<file path="src/rtl/rv32_pkg.sv">
// Shared RV32 core definitions: instruction width, bubble encoding,
// fetch FSM states and the IF/ID bundle.
package rv32_pkg;

    localparam int          INSTR_W   = 32;
    localparam logic [31:0] NOP_INSTR = 32'h0000_0013;

    typedef enum logic [1:0] {
        ST_BOOT = 2'd0,
        ST_RUN  = 2'd1,
        ST_HALT = 2'd2
    } fetch_state_e;

    typedef struct packed {
        logic               valid;
        logic [31:0]        pc;
        logic [INSTR_W-1:0] instr;
    } if_id_t;

endpackage

</file>
<file path="src/rtl/if_id_reg.sv">
// IF/ID pipeline register; flush beats hold beats load.
// Flush writes a bubble (valid=0, NOP instruction, pc kept).
module if_id_reg
    import rv32_pkg::*;
#(
    parameter logic [31:0] NOP_INSTR = rv32_pkg::NOP_INSTR
) (
    input  logic               clk,
    input  logic               rst_n,
    input  logic               hold_i,
    input  logic               flush_i,
    input  logic [31:0]        pc_i,
    input  logic [INSTR_W-1:0] instr_i,
    output if_id_t             if_id_o
);

    if_id_t if_id_d, if_id_q;

    always_comb begin
        if_id_d = if_id_q;
        if (flush_i) begin
            if_id_d.valid = 1'b0;
            if_id_d.instr = NOP_INSTR;
        end else if (!hold_i) begin
            if_id_d.valid = 1'b1;
            if_id_d.pc    = pc_i;
            if_id_d.instr = instr_i;
        end
    end

    always_ff @(posedge clk or negedge rst_n) begin
        if (!rst_n) begin
            if_id_q.valid <= 1'b0;
            if_id_q.pc    <= 32'h0;
            if_id_q.instr <= NOP_INSTR;
        end else begin
            if_id_q <= if_id_d;
        end
    end

    assign if_id_o = if_id_q;

endmodule

</file>
<file path="src/rtl/instr_fetch_unit.sv">
// IF stage: PC and fetch FSM feeding the IF/ID register.
// Define FETCH_PERF_CNT_EN to add saturating fetch/stall/flush counters.
module instr_fetch_unit
    import rv32_pkg::*;
#(
    parameter int          IMEM_AW   = 6,
    parameter logic [31:0] RESET_PC  = 32'h0,
    parameter logic [31:0] NOP_INSTR = rv32_pkg::NOP_INSTR
) (
    input  logic               clk,
    input  logic               rst_n,
    output logic [IMEM_AW-1:0] imem_addr,
    input  logic [INSTR_W-1:0] imem_data,
    input  logic               stall,
    input  logic               redirect_valid,
    input  logic [31:0]        redirect_pc,
    output logic               if_id_valid,
    output logic [31:0]        if_id_pc,
    output logic [INSTR_W-1:0] if_id_instr,
    output logic               halted,
`ifdef FETCH_PERF_CNT_EN
    output logic [31:0]        perf_fetched,
    output logic [31:0]        perf_stalled,
    output logic [31:0]        perf_flushed,
`endif
    output logic               misalign_err
);

    fetch_state_e state_d, state_q;
    logic [31:0]  pc_d, pc_q;
    logic         err_d, err_q;
    logic         hold, flush, advance, stalled, flushed;
    logic         misaligned, oob;
    if_id_t       if_id;

    assign misaligned = |redirect_pc[1:0];
    // Any pc bit above the memory index means we ran off the end.
    assign oob        = |pc_q[31:IMEM_AW+2];

    always_comb begin
        state_d = state_q;
        pc_d    = pc_q;
        err_d   = err_q;
        hold    = 1'b0;
        flush   = 1'b0;
        advance = 1'b0;
        stalled = 1'b0;
        flushed = 1'b0;
        unique case (state_q)
            ST_BOOT: begin
                hold    = 1'b1;
                state_d = ST_RUN;
            end
            ST_RUN: begin
                if (redirect_valid) begin
                    flush   = 1'b1;
                    flushed = 1'b1;
                    if (misaligned) begin
                        err_d   = 1'b1;
                        state_d = ST_HALT;
                    end else begin
                        pc_d = redirect_pc;
                    end
                end else if (stall) begin
                    hold    = 1'b1;
                    stalled = 1'b1;
                end else if (oob) begin
                    flush   = 1'b1;
                    state_d = ST_HALT;
                end else begin
                    advance = 1'b1;
                    pc_d    = pc_q + 32'd4;
                end
            end
            ST_HALT: begin
                flush = 1'b1;
                if (redirect_valid) begin
                    flushed = 1'b1;
                    if (misaligned) begin
                        err_d = 1'b1;
                    end else begin
                        pc_d    = redirect_pc;
                        state_d = ST_RUN;
                    end
                end
            end
            default: begin
                flush   = 1'b1;
                state_d = ST_BOOT;
            end
        endcase
    end

    always_ff @(posedge clk or negedge rst_n) begin
        if (!rst_n) begin
            state_q <= ST_BOOT;
            pc_q    <= RESET_PC;
            err_q   <= 1'b0;
        end else begin
            state_q <= state_d;
            pc_q    <= pc_d;
            err_q   <= err_d;
        end
    end

    if_id_reg #(
        .NOP_INSTR (NOP_INSTR)
    ) u_if_id_reg (
        .clk     (clk),
        .rst_n   (rst_n),
        .hold_i  (hold),
        .flush_i (flush),
        .pc_i    (pc_q),
        .instr_i (imem_data),
        .if_id_o (if_id)
    );

    assign imem_addr    = pc_q[IMEM_AW+1:2];
    assign if_id_valid  = if_id.valid;
    assign if_id_pc     = if_id.pc;
    assign if_id_instr  = if_id.instr;
    assign halted       = (state_q == ST_HALT);
    assign misalign_err = err_q;

`ifdef FETCH_PERF_CNT_EN
    logic [31:0] fet_q, stl_q, fls_q;

    always_ff @(posedge clk or negedge rst_n) begin
        if (!rst_n) begin
            fet_q <= 32'h0;
            stl_q <= 32'h0;
            fls_q <= 32'h0;
        end else begin
            if (advance && !(&fet_q)) fet_q <= fet_q + 32'd1;
            if (stalled && !(&stl_q)) stl_q <= stl_q + 32'd1;
            if (flushed && !(&fls_q)) fls_q <= fls_q + 32'd1;
        end
    end

    assign perf_fetched = fet_q;
    assign perf_stalled = stl_q;
    assign perf_flushed = fls_q;
`else
    logic unused_perf;
    assign unused_perf = advance ^ stalled ^ flushed;
`endif

endmodule

</file>
<file path="config.mk">
export PLATFORM = ihp-sg13g2
export DESIGN_NAME = instr_fetch_unit
export DESIGN_NICKNAME = d
export VERILOG_FILES = /design/src/rtl/rv32_pkg.sv /design/src/rtl/if_id_reg.sv /design/src/rtl/instr_fetch_unit.sv
export SDC_FILE = /design/constraint.sdc
export NUM_CORES = 1
export LEC_CHECK = 0
export BUFFER_PORTS_ARGS = -buffer_cell sg13g2_buf_1
export CORE_ASPECT_RATIO = 0.7
export CORE_MARGIN = 22
export CORE_UTILIZATION = 51
export DETAILED_ROUTE_END_ITERATION = 8
export PLACE_DENSITY = 0.91
export SLEW_MARGIN = 0
export SYNTH_ARGS = -nofsm -noshare
export SYNTH_HDL_FRONTEND = slang
export SYNTH_SLANG_ARGS = --single-unit
</file>
<file path="constraint.sdc">
create_clock -name clk -period 1.5 [get_ports clk]
set_input_delay 0.3 -clock clk [delete_from_list [all_inputs] [get_ports clk]]
set_output_delay 0.3 -clock clk [all_outputs]
set_load 0.1 [all_outputs]
</file>
==> results.md, run 1 <==
* Status: finished with violations
* Failing checks: fanout limit
* Leak at roughly 360 nW
* Wirelength per Cell at 27.60 um
* Initial Utilization at 53.21%
* Std cell rows at 26
* Max cap viols at 0
* Die height at about 150 um
* Total Wirelength at around 16000 um
* Worst EP required at between 1.5 and 2 ns
* DR top layer: Metal5
* Crit. End Element: flop
* Tap cell count at 0
* First-pass GRT wire length at between 20000 and 25000 um
* Drt drc at 0
* Die Wd at 190.0 um
* Final nets at approximately 640
* Initial DRC count at about 160
* CTS root buf: buf_8
* Max-Slew Margin vs Limit at between 80% and 90%
* Largest cells by area after synthesis: dfrbpq_1 64%, a22oi_1 4.3%, inv_1 4.1%, o21ai_1 4.1%, and2_1 3.6%
* Largest net degree at the start of global routing at 17
* Cell area after synthesis at approximately 7600 um2
* Synth Register Bits at 100
* Worst EP arrival at between 1.5 and 2 ns
* Antenna diodes at 0
* Via density at roughly 5.7
* Core ar. at ~14000 um2
* Aggregate global routing overflow at 0
* IO buf count at 140
* Total CTS buffers at 17
* Vias in the first global route at around 3500
* Worst-Margin Slew at ~0.45 ns
* DR vias at between 3000 and 4000
* Clock skew at roughly 0.011 ns
* Metal4 wire len at a little over 200 um
* Number of I/O pins at roughly 140
* Tcrit/Tclk final at 92.20%
* Worst VDD drop at 12.35 mV
* Most frequent cells in the layout: 192 x buf_1, 100 x dfrbpq_1, 69 x inv_1, 34 x o21ai_1
* Worst Path Max Fanout at 8
* Fmax at between 700 and 800 MHz
* RD Place Congestion at 0.6066
* Total Power at around 7.7 mW
* Commonest non-fill, non-tap cell in the layout: buf_1
* Final std cells w/o fill at between 500 and 600
* Dpl cells at 547
* H-Tree Depth at 4
* Antenna violations before repair at 0
* Max-fanout violation count at 1
* Tot GR Track Use at about 7.8%
* Share of layout cells above drive strength 1 at under 10%
* WL Metal3 at about 7400 um
* CP startpoint kind: flop
* HP Class: in -> reg
* CTS Sinks at 100
* Final min period at 1.383 ns
* CTS Buffer Depth at 2
* WL Metal2 at between 8000 and 9000 um
* Syn. warnings at 1
* Register area at a little under 5000 um2
* Register area share after synthesis at 64.42%
* # setup viols final at 0
* Syn_nets at between 400 and 500
* Layout fillers at 653
* Area Growth Syn to Fin at 25.52%
* Yosys cell types at 31
* Hpwl dp at about 13000 um
* Power per cell area at about 800 nW/um2
* Syn Area/Cell at 20.34 um2
* Leading area contributor after synthesis: dfrbpq_1
* Clock tree from TritonCTS: built
* Clock transition at path regs at roughly 0.030 ns
* CTS Hold Bufs at 0
* Critical path type: reg -> reg
* Synth Flop Type: dfrbpq_1
* Total die area at 27770 um2
* DRT Pass-1 Iters at 4
* Post-route ant nets at 0
* Count of pins over their slew limit at 0
* Post-synth top area share at approximately 64%
* Final Hold Fails at 0
* Area of the multi-input gates at around 2000 um2
* Clock Latency Late Sink at ~0.3 ns
* Synth Instances at approximately 370
## flip-flops by register name, summed over array words and instances, names as in the netlist
register and count:
misalign_err 1, state_q 2, u_if_id_reg.if_id_o 65, pc_q 32
## critical path, stage by stage (launching register included)
cell and delay [ns]:
dfrbpq_1 0.19, nor4_2 0.16, nand4_1 0.16, buf_2 0.14
or4_1 0.26, buf_4 0.13, buf_1 0.12, and2_1 0.10
## repair_timing
| item | 4_1_cts | 5_1_grt |
|---|---|---|
| setup buffers | 0 | 4 |
| setup endpoints to repair | 0 | 41 |
| resized for setup | 0 | 6 |
## cells in the mapped netlist, types with 4 or more instances
cell	n
a21oi_1	4
a221oi_1	5
a22oi_1	30
and2_1	30
buf_1	14
buf_8	6
dfrbpq_1	100
inv_1	57
mux2_1	12
nand2_1	11
nand3_1	17
nor2_1	8
nor3_1	9
nor4_2	6
o21ai_1	34
## layer usage
| layer | track usage, % | vias to the layer above |
|---|---|---|
| Metal1 | - | 1740 |
| Metal2 | 18.72 | 1523 |
| Metal3 | 12.94 | 59 |
| Metal4 | 0 | 2 |
| Metal5 | 0 | - |
## where the power goes
group	switching, mW	internal, mW	total [mW]
clock	0.779	1.62	2.40
sequential	0.174	4.08	4.26
combinational	0.672	0.342	1.01
total	1.62	6.04	7.67
## metrics by stage
step / util [%] / hold slack [ns] / area (um2) / setup TNS, ns / setup WS (ns)
after floorplan: - / 0.2541 / 7610 / 0 / 0.04378
after global placement: 60.61 / 0.2615 / 8664 / 0 / 0.1486
after detailed placement: 60.76 / 0.2637 / 8686 / 0 / 0.04651
after CTS: 66.46 / 0.1349 / 9500 / 0 / 0.05002
after global routing: 66.79 / 0.1429 / 9547 / -0.001733 / -0.001171
final: 66.79 / 0.1481 / 9547 / 0 / 0.1169
## kinds of logic (layout without fill, tap and decap cells)
logic type             after synthesis  in the layout  synth area share (%)
and+or+nand+nor                    104            104                 13.58
DFF                                100            100                 64.42
buffers and inverters               84            290                 9.209
AOI/OAI and AO/OA                   74             74                 9.934
muxes                               12             12                 2.863
## worst paths after layout
| check | to | cells after the start | from | slack, ns |
|---|---|---|---|---|
| worst min-delay path | u_if_id_reg.if_id_o[0]$_DFFE_PN1P_ | 2 | imem_data[0] | 0.15 |
| min in group asynchronous | state_q[0]$_DFFE_PN0P_ | 2 | rst_n | 0.44 |
| worst max-delay path | u_if_id_reg.if_id_o[43]$_DFFE_PN0P_ | 7 | pc_q[27]$_DFFE_PN0P_ | 0.12 |
| worst min register to register | u_if_id_reg.if_id_o[49]$_DFFE_PN0P_ | 1 | u_if_id_reg.if_id_o[49]$_DFFE_PN0P_ | 0.27 |
| worst max register to register | u_if_id_reg.if_id_o[43]$_DFFE_PN0P_ | 7 | pc_q[27]$_DFFE_PN0P_ | 0.12 |
| max in group asynchronous | pc_q[21]$_DFFE_PN0P_ | 5 | rst_n | 0.58 |
## final cells by class
| cell class | count | share of cell area, % |
|---|---|---|
| Clock buffer | 17 | 7.849 |
| Clock inverter | 12 | 0.6842 |
| Inverter | 57 | 3.250 |
| Multi-Input combinational cell | 190 | 21.06 |
| Sequential cell | 100 | 51.31 |
| Timing Repair Buffer | 204 | 15.85 |
No activity file was read; power rests on OpenSTA's default activity.
==> run 2, diff against run 1 <==
PLACE_DENSITY = 0.9   (was 0.91)
==> run 2 against run 1 <==
Compared with the run above: the flow still finishes with violations (fanout limit); maximum frequency is 0.27% lower; setup slack worse by 0.0038 ns; register-to-register slack about the same; clock power barely moved; total power grew 0.17%; global-route usage up 0.43 points; final area rose by 0.42%; clock skew shrank 0.00075 ns; flip-flop and latch count is the same; first-iteration DRC count is 9.8% higher; critical path type unchanged; critical endpoint is now u_if_id_reg.if_id_o[56]$_DFFE_PN0P_; highest routed layer is now Metal4.
==> results.md, run 2 (synthesis results as in run 1) <==
* Share of layout cells above drive strength 1 at 8.581% (+1.7 points)
* Min-Delay Endpoint: u_if_id_reg.if_id_o[1]$_DFFE_PN1P_
* Hpwl dp at 13360 um (+2.1%)
* Min-delay src: imem_data[1]
* Final min period at 1.387 ns (+0.003771 ns)
* Max stage delay on crit path at 0.31 ns (+0.05 ns)
* Worst EP required at 1.68 ns (about the same)
* Crit. End Element: flop
* Worst Path Max Fanout at 8 (unchanged)
* H-Tree Depth at 4 (unchanged)
* Tot GR Track Use at 8.188% (+0.43 points)
* Clock tree from TritonCTS: built
* CTS root buf: buf_8
* RD Place Congestion at 0.5817 (-4.1%)
* Critical path type: reg -> reg
* Tcrit/Tclk final at 92.46% (+0.25 points)
* Postcts setup bufs at 0 (unchanged)
* Std cell rows at 26 (unchanged)
* CTS Sinks at 100 (unchanged)
* R2R Setup Slk at 0.11 ns (about the same)
* Pre-CTS setup slack at 0.06481 ns (+0.01830 ns)
* Max-Slew Margin vs Limit at 81.88% (about the same)
* Hold path depth at 2 (unchanged)
* Setup slack after layout at 0.1132 ns (-0.003771 ns)
* Number of I/O pins at 141 (unchanged)
* Max FFs per register at 65 (unchanged)
* WL Metal2 at 8526 um (+2.5%)
* Worst-Margin Slew at 0.4544 ns (+0.0007226 ns)
* Vias in the first global route at 3603 (+3.1%)
* Max-fanout violation count at 1 (unchanged)
* Aggregate global routing overflow at 0 (unchanged)
* Largest net degree at the start of global routing at 17 (unchanged)
* CP Cell Sequence: nor4_2 > nand4_1 > or4_1 > buf_2 > buf_1 > and2_1
* Worst EP arrival at 1.57 ns (about the same)
* Fmax at 721.1 MHz (-0.27%)
* Total die area at 27770 um2 (unchanged)
* Metal4 wire len at 432 um (+110%)
* Initial DRC count at 179 (+9.8%)
* Reg2reg start: pc_q[25]$_DFFE_PN0P_
* Count of pins over their slew limit at 0 (unchanged)
* Crit path max-delay family: simple AND/OR/NAND/NOR gates
* Crit path max-delay cell type: or4_1
* Clock Latency Late Sink at 0.30 ns (about the same)
* Post-route ant nets at 0 (unchanged)
* Design Area, Final at 9587 um2 (+0.42%)
* Setup TNS Final at 0 ns (unchanged)
* Commonest non-fill, non-tap cell in the layout: buf_1
* Core ar. at 14290 um2 (unchanged)
* Final nets at 629 (-1.4%)
* Final Hold Fails at 0 (unchanged)
* Placed instance area at 8769 um2 (+0.96%)
* Worst VDD drop at 7.662 mV (-38%)
* WL Metal3 at 7608 um (+2.2%)
* Wirelength per Cell at 29.01 um (+5.1%)
* Power per cell area at 801.1 nW/um2 (-0.25%)
* Antenna violations before repair at 0 (unchanged)
* Tap cell count at 0 (unchanged)
* Status: finished with violations
* Clock transition at path regs at 0.03 ns (about the same)
* Die height at 146.2 um (unchanged)
* Failing checks: fanout limit
* Antenna diodes at 0 (unchanged)
* Worst path bufs/invs at 2 (-1)
* CTS Buffer Depth at 2 (unchanged)
* Total Wirelength at 16570 um (+3.5%)
* First-pass GRT wire length at 25430 um (+4.4%)
* Max cap viols at 0 (unchanged)
* RSZ-0062 raised after global routing: false
* DRT Pass-1 Iters at 4 (unchanged)
* # setup viols final at 0 (unchanged)
* Via density at 5.816 (+1.5%)
* Worst reg2reg path depth at 6 (-1)
* HP Class: in -> reg
* CP startpoint kind: flop
* DR vias at 3321 (-0.090%)
* Leak at 360.8 nW (-0.76%)
* Drt drc at 0 (unchanged)
* Die Wd at 190.0 um (unchanged)
* Initial Utilization at 53.21% (unchanged)
* Area Growth Syn to Fin at 26.05%
* IO buf count at 140 (unchanged)
* Clock skew at 0.009828 ns (-0.0007525 ns)
* Most frequent cells in the layout: 175 x buf_1, 100 x dfrbpq_1, 69 x inv_1, 34 x o21ai_1
* Total CTS buffers at 17 (unchanged)
* Worst hold margin at 0.1506 ns (+0.002558 ns)
* Critical register-to-register path endpoint: u_if_id_reg.if_id_o[56]$_DFFE_PN0P_
-- run 2: changes by cell type in the layout (fill, tap and decap cells not counted) --
cell     before  now
nand2_2       1    2
buf_8         1    7
nand2_1      11   10
buf_2        10   12
buf_1       192  175
-- run 2: final cells by class --
cell class              instances  area, um2
fillers                       670       4707
clock buffers                  17      749.3
repair buffers                195       1550
multi-input cells             190       2014
inverters                      57      310.3
clock inverters                12      65.32
flip-flops and latches        100       4899
-- run 2: layer usage --
| layer | GRT usage [%] | part of all wire, % | vias to the layer above |
|---|---|---|---|
| Metal1 | - | - | 1715 |
| Metal2 | 19.93 | 51 | 1541 |
| Metal3 | 13.33 | 46 | 65 |
| Metal5 | 0 | 0 | - |
| Metal4 | 0.2589 | 2.6 | 0 |
-- run 2: how the worst max path moves through the flow --
stage	startpoint	to	cells after the start
5_1_grt	state_q[0]$_DFFE_PN0P_	pc_q[28]$_DFFE_PN0P_	7
2_1_floorplan	state_q[1]$_DFFE_PN0P_	pc_q[10]$_DFFE_PN0P_	5
6_report	pc_q[25]$_DFFE_PN0P_	u_if_id_reg.if_id_o[56]$_DFFE_PN0P_	6
3_3_place_gp	pc_q[22]$_DFFE_PN0P_	u_if_id_reg.if_id_o[54]$_DFFE_PN0P_	6
3_5_place_dp	rst_n	u_if_id_reg.if_id_o[18]$_DFFE_PN0P_	5
4_1_cts	pc_q[10]$_DFFE_PN0P_	u_if_id_reg.if_id_o[56]$_DFFE_PN0P_	6
-- run 2: repair_timing --
action / CTS / global route
hold buffers: 0 / 0
setup endpoints to repair: 0 / 6
gates resized for setup: 0 / 1
-- run 2: power breakdown --
group	internal, mW	switching, mW	total, mW
registers	4.08	0.180	4.26
logic	0.342	0.652	0.994
clock network	1.62	0.804	2.42
total	6.04	1.64	7.68
-- run 2: per-stage QoR --
stage	total power, mW	instances	utilization, %
2_1_floorplan	4.967	374	-
3_3_place_gp	5.237	540	61.25
3_5_place_dp	5.287	542	61.35
4_1_cts	7.724	571	67.05
5_1_grt	7.948	571	67.07
6_report	7.681	571	67.07
==> run 3, diff against run 2 <==
ABC_AREA = 1   (was not set)
CORE_UTILIZATION = 52   (was 51)
==> run 3 against run 2 <==
Compared with the run above: the run still ends with fanout limit unresolved; sequential share of layout area shrank 2.5 points; final area increased by 5.1%; routed wire length up 5.5%; sequential power grew 3%; critical path type unchanged; largest power group unchanged.
==> results.md, run 3 <==
* Worst VDD drop at 11.64 mV (+52%)
* Count of pins over their slew limit at 0 (unchanged)
* Final min period at 1.314 ns (-0.07310 ns)
* Aggregate global routing overflow at 0 (unchanged)
* Fmax at 761.2 MHz (+5.6%)
* Number of I/O pins at 141 (unchanged)
* Initial Utilization at 53.17% (about the same)
* RSZ-0062 raised after global routing: false
* Max-fanout violation count at 1 (unchanged)
* Synth Register Bits at 100 (unchanged)
* Commonest non-fill, non-tap cell in the layout: buf_1
* Antenna violations before repair at 0 (unchanged)
* Clock transition at path regs at 0.03 ns (about the same)
* Worst Path Max Fanout at 8 (unchanged)
* HP Class: in -> reg
* Metal4 wire len at 336 um (-22%)
* Share of layout cells above drive strength 1 at 9.763% (+1.2 points)
* Gates resized, CTS repair at 0 (unchanged)
* Wirelength per Cell at 25.86 um (-11%)
* Worst EP arrival at 1.49 ns (-0.08 ns)
* Power per cell area at 808.8 nW/um2 (+0.96%)
* Max-Slew Margin vs Limit at 81.97% (+0.088 points)
* Tcrit/Tclk final at 87.58% (-4.9 points)
* CTS Sinks at 100 (unchanged)
* CTS Hold Bufs at 0 (unchanged)
* Post-route ant nets at 0 (unchanged)
* Register area at 4899 um2 (unchanged)
* Largest net degree at the start of global routing at 17 (unchanged)
* CTS root buf: buf_8
* Failing checks: fanout limit
* Max cap viols at 0 (unchanged)
* WL Metal2 at 9977 um (+17%)
* Hpwl dp at 14190 um (+6.2%)
* Yosys cell types at 25 (-19%)
* Synth Flop Type: dfrbpq_1
* Core ar. at 15140 um2 (+5.9%)
* Worst-Margin Slew at 0.4522 ns (-0.002212 ns)
* Total die area at 28540 um2 (+2.8%)
* Top-count cell post-synth: dfrbpq_1
* Antenna diodes at 0 (unchanged)
* DRT Pass-1 Iters at 4 (unchanged)
* Via density at 5.478 (-5.8%)
* Cell area after synthesis at 8049 um2 (+5.8%)
* Syn. warnings at 1 (unchanged)
* Clock tree from TritonCTS: built
* Clock Latency Late Sink at 0.29 ns (about the same)
* Commonest cells post-synth: 100 x dfrbpq_1, 72 x nand2_1, 56 x inv_1
* Final Hold Fails at 0 (unchanged)
* # setup viols final at 0 (unchanged)
* Syn_nets at 545 (+23%)
* Largest cells by area after synthesis: dfrbpq_1 61%, nand2_1 6.5%, o21ai_1 5.5%, inv_1 3.8%, nor2b_1 3.7%
* Post-synth top area share at 60.87% (-3.6 points)
* Syn Area/Cell at 16.87 um2 (-17%)
* Critical path type: reg -> reg
* Tot GR Track Use at 8.356% (+0.17 points)
* Setup TNS Final at 0 ns (unchanged)
* Tap cell count at 0 (unchanged)
* Std cell rows at 27 (+3.8%)
* Layout fillers at 735 (+9.7%)
* Worst EP required at 1.68 ns (about the same)
* Total CTS buffers at 17 (unchanged)
* H-Tree Depth at 4 (unchanged)
* Area Growth Syn to Fin at 25.16%
* Die Wd at 192.7 um (+1.4%)
* Drt drc at 0 (unchanged)
* Area of the multi-input gates at 2533 um2 (+26%)
* Register area share after synthesis at 60.87% (-3.6 points)
* Max FFs per register at 65 (unchanged)
* R2R Setup Slk at 0.19 ns (+0.07 ns)
* First-pass GRT wire length at 26950 um (+6.0%)
* Status: finished with violations
* Postcts setup bufs at 0 (unchanged)
* Final nets at 734 (+17%)
* Total Wirelength at 17480 um (+5.5%)
* WL Metal3 at 7164 um (-5.8%)
* CP startpoint kind: flop
* Crit. End Element: flop
* Leak at 381.3 nW (+5.7%)
* Vias in the first global route at 3903 (+8.3%)
* DR vias at 3703 (+12%)
* Initial DRC count at 221 (+23%)
* Synth Instances at 477 (+28%)
* Clock skew at 0.004328 ns (-0.005500 ns)
* CTS Buffer Depth at 2 (unchanged)
* Die height at 148.1 um (+1.3%)
* Leading area contributor after synthesis: dfrbpq_1
* Most frequent cells in the layout: 183 x buf_1, 100 x dfrbpq_1, 72 x nand2_1, 68 x inv_1, 49 x o21ai_1
* IO buf count at 140 (unchanged)
* Total Power at 8.148 mW (+6.1%)
* RD Place Congestion at 0.5534 (-4.9%)
==> run 3: through the flow <==
step / instances / cell area [um2] / utilization [%] / hold WS [ns] / setup WS (ns)
floorplan: 477 / 8049 / - / 0.2569 / 0.03391
global placement: 647 / 9259 / 61.17 / 0.2631 / 0.2096
detailed placement: 647 / 9259 / 61.17 / 0.2645 / 0.1443
CTS: 676 / 10070 / 66.55 / 0.1548 / 0.1780
global route: 676 / 10070 / 66.55 / 0.1551 / 0.005775
finish: 676 / 10070 / 66.55 / 0.1693 / 0.1863
==> run 3: power breakdown <==
group | internal [mW] | total, mW | switching (mW)
combinational | 0.443 | 1.37 | 0.927
sequential | 4.15 | 4.37 | 0.213
clock | 1.62 | 2.41 | 0.792
==> run 3: critical path, stage by stage, from the launching register on <==
cell      delay, ns
dfrbpq_1       0.22
nor3_1         0.13
nand2_1        0.10
nor2_2         0.07
nand3_1        0.17
nand2_2        0.07
nand2_2        0.14
buf_2          0.19
nor2b_1        0.07
nor2_1         0.04
==> run 3: worst paths after layout <==
path	start	end	cells after the start
worst max-delay path	pc_q[8]$_DFFE_PN0P_	pc_q[19]$_DFFE_PN0P_	9
worst min-delay path	imem_data[10]	u_if_id_reg.if_id_o[10]$_DFFE_PN0P_	3
worst max register to register	pc_q[8]$_DFFE_PN0P_	pc_q[19]$_DFFE_PN0P_	9
worst min register to register	u_if_id_reg.if_id_o[46]$_DFFE_PN0P_	u_if_id_reg.if_id_o[46]$_DFFE_PN0P_	1
max in group asynchronous	rst_n	u_if_id_reg.if_id_o[53]$_DFFE_PN0P_	3
min in group asynchronous	rst_n	pc_q[14]$_DFFE_PN0P_	1
==> run 3: area by class of cell <==
cell class	instances	share of cell area [%]
Sequential cell	100	48.63
Multi-Input combinational cell	289	25.14
Timing Repair Buffer	195	14.43
Clock buffer	17	7.439
Inverter	63	3.710
Clock inverter	12	0.6484
==> run 3: logic make-up (layout without fill, tap and decap cells) <==
kind of cell / Yosys count / count (layout) / synth area share (%)
AND/OR/NAND/NOR: 203 / 203 / 21.26
flip-flops: 100 / 100 / 60.87
buffers and inverters: 88 / 287 / 7.665
AO/OA/AOI/OAI: 84 / 84 / 9.851
XOR/XNOR: 2 / 2 / 0.3607
==> run 3: layer usage <==
layer / GRT usage, % / share of wire, %
Metal2: 22.39 / 57
Metal3: 12.18 / 41
Metal5: 0 / 0
Metal4: 0.07944 / 1.9
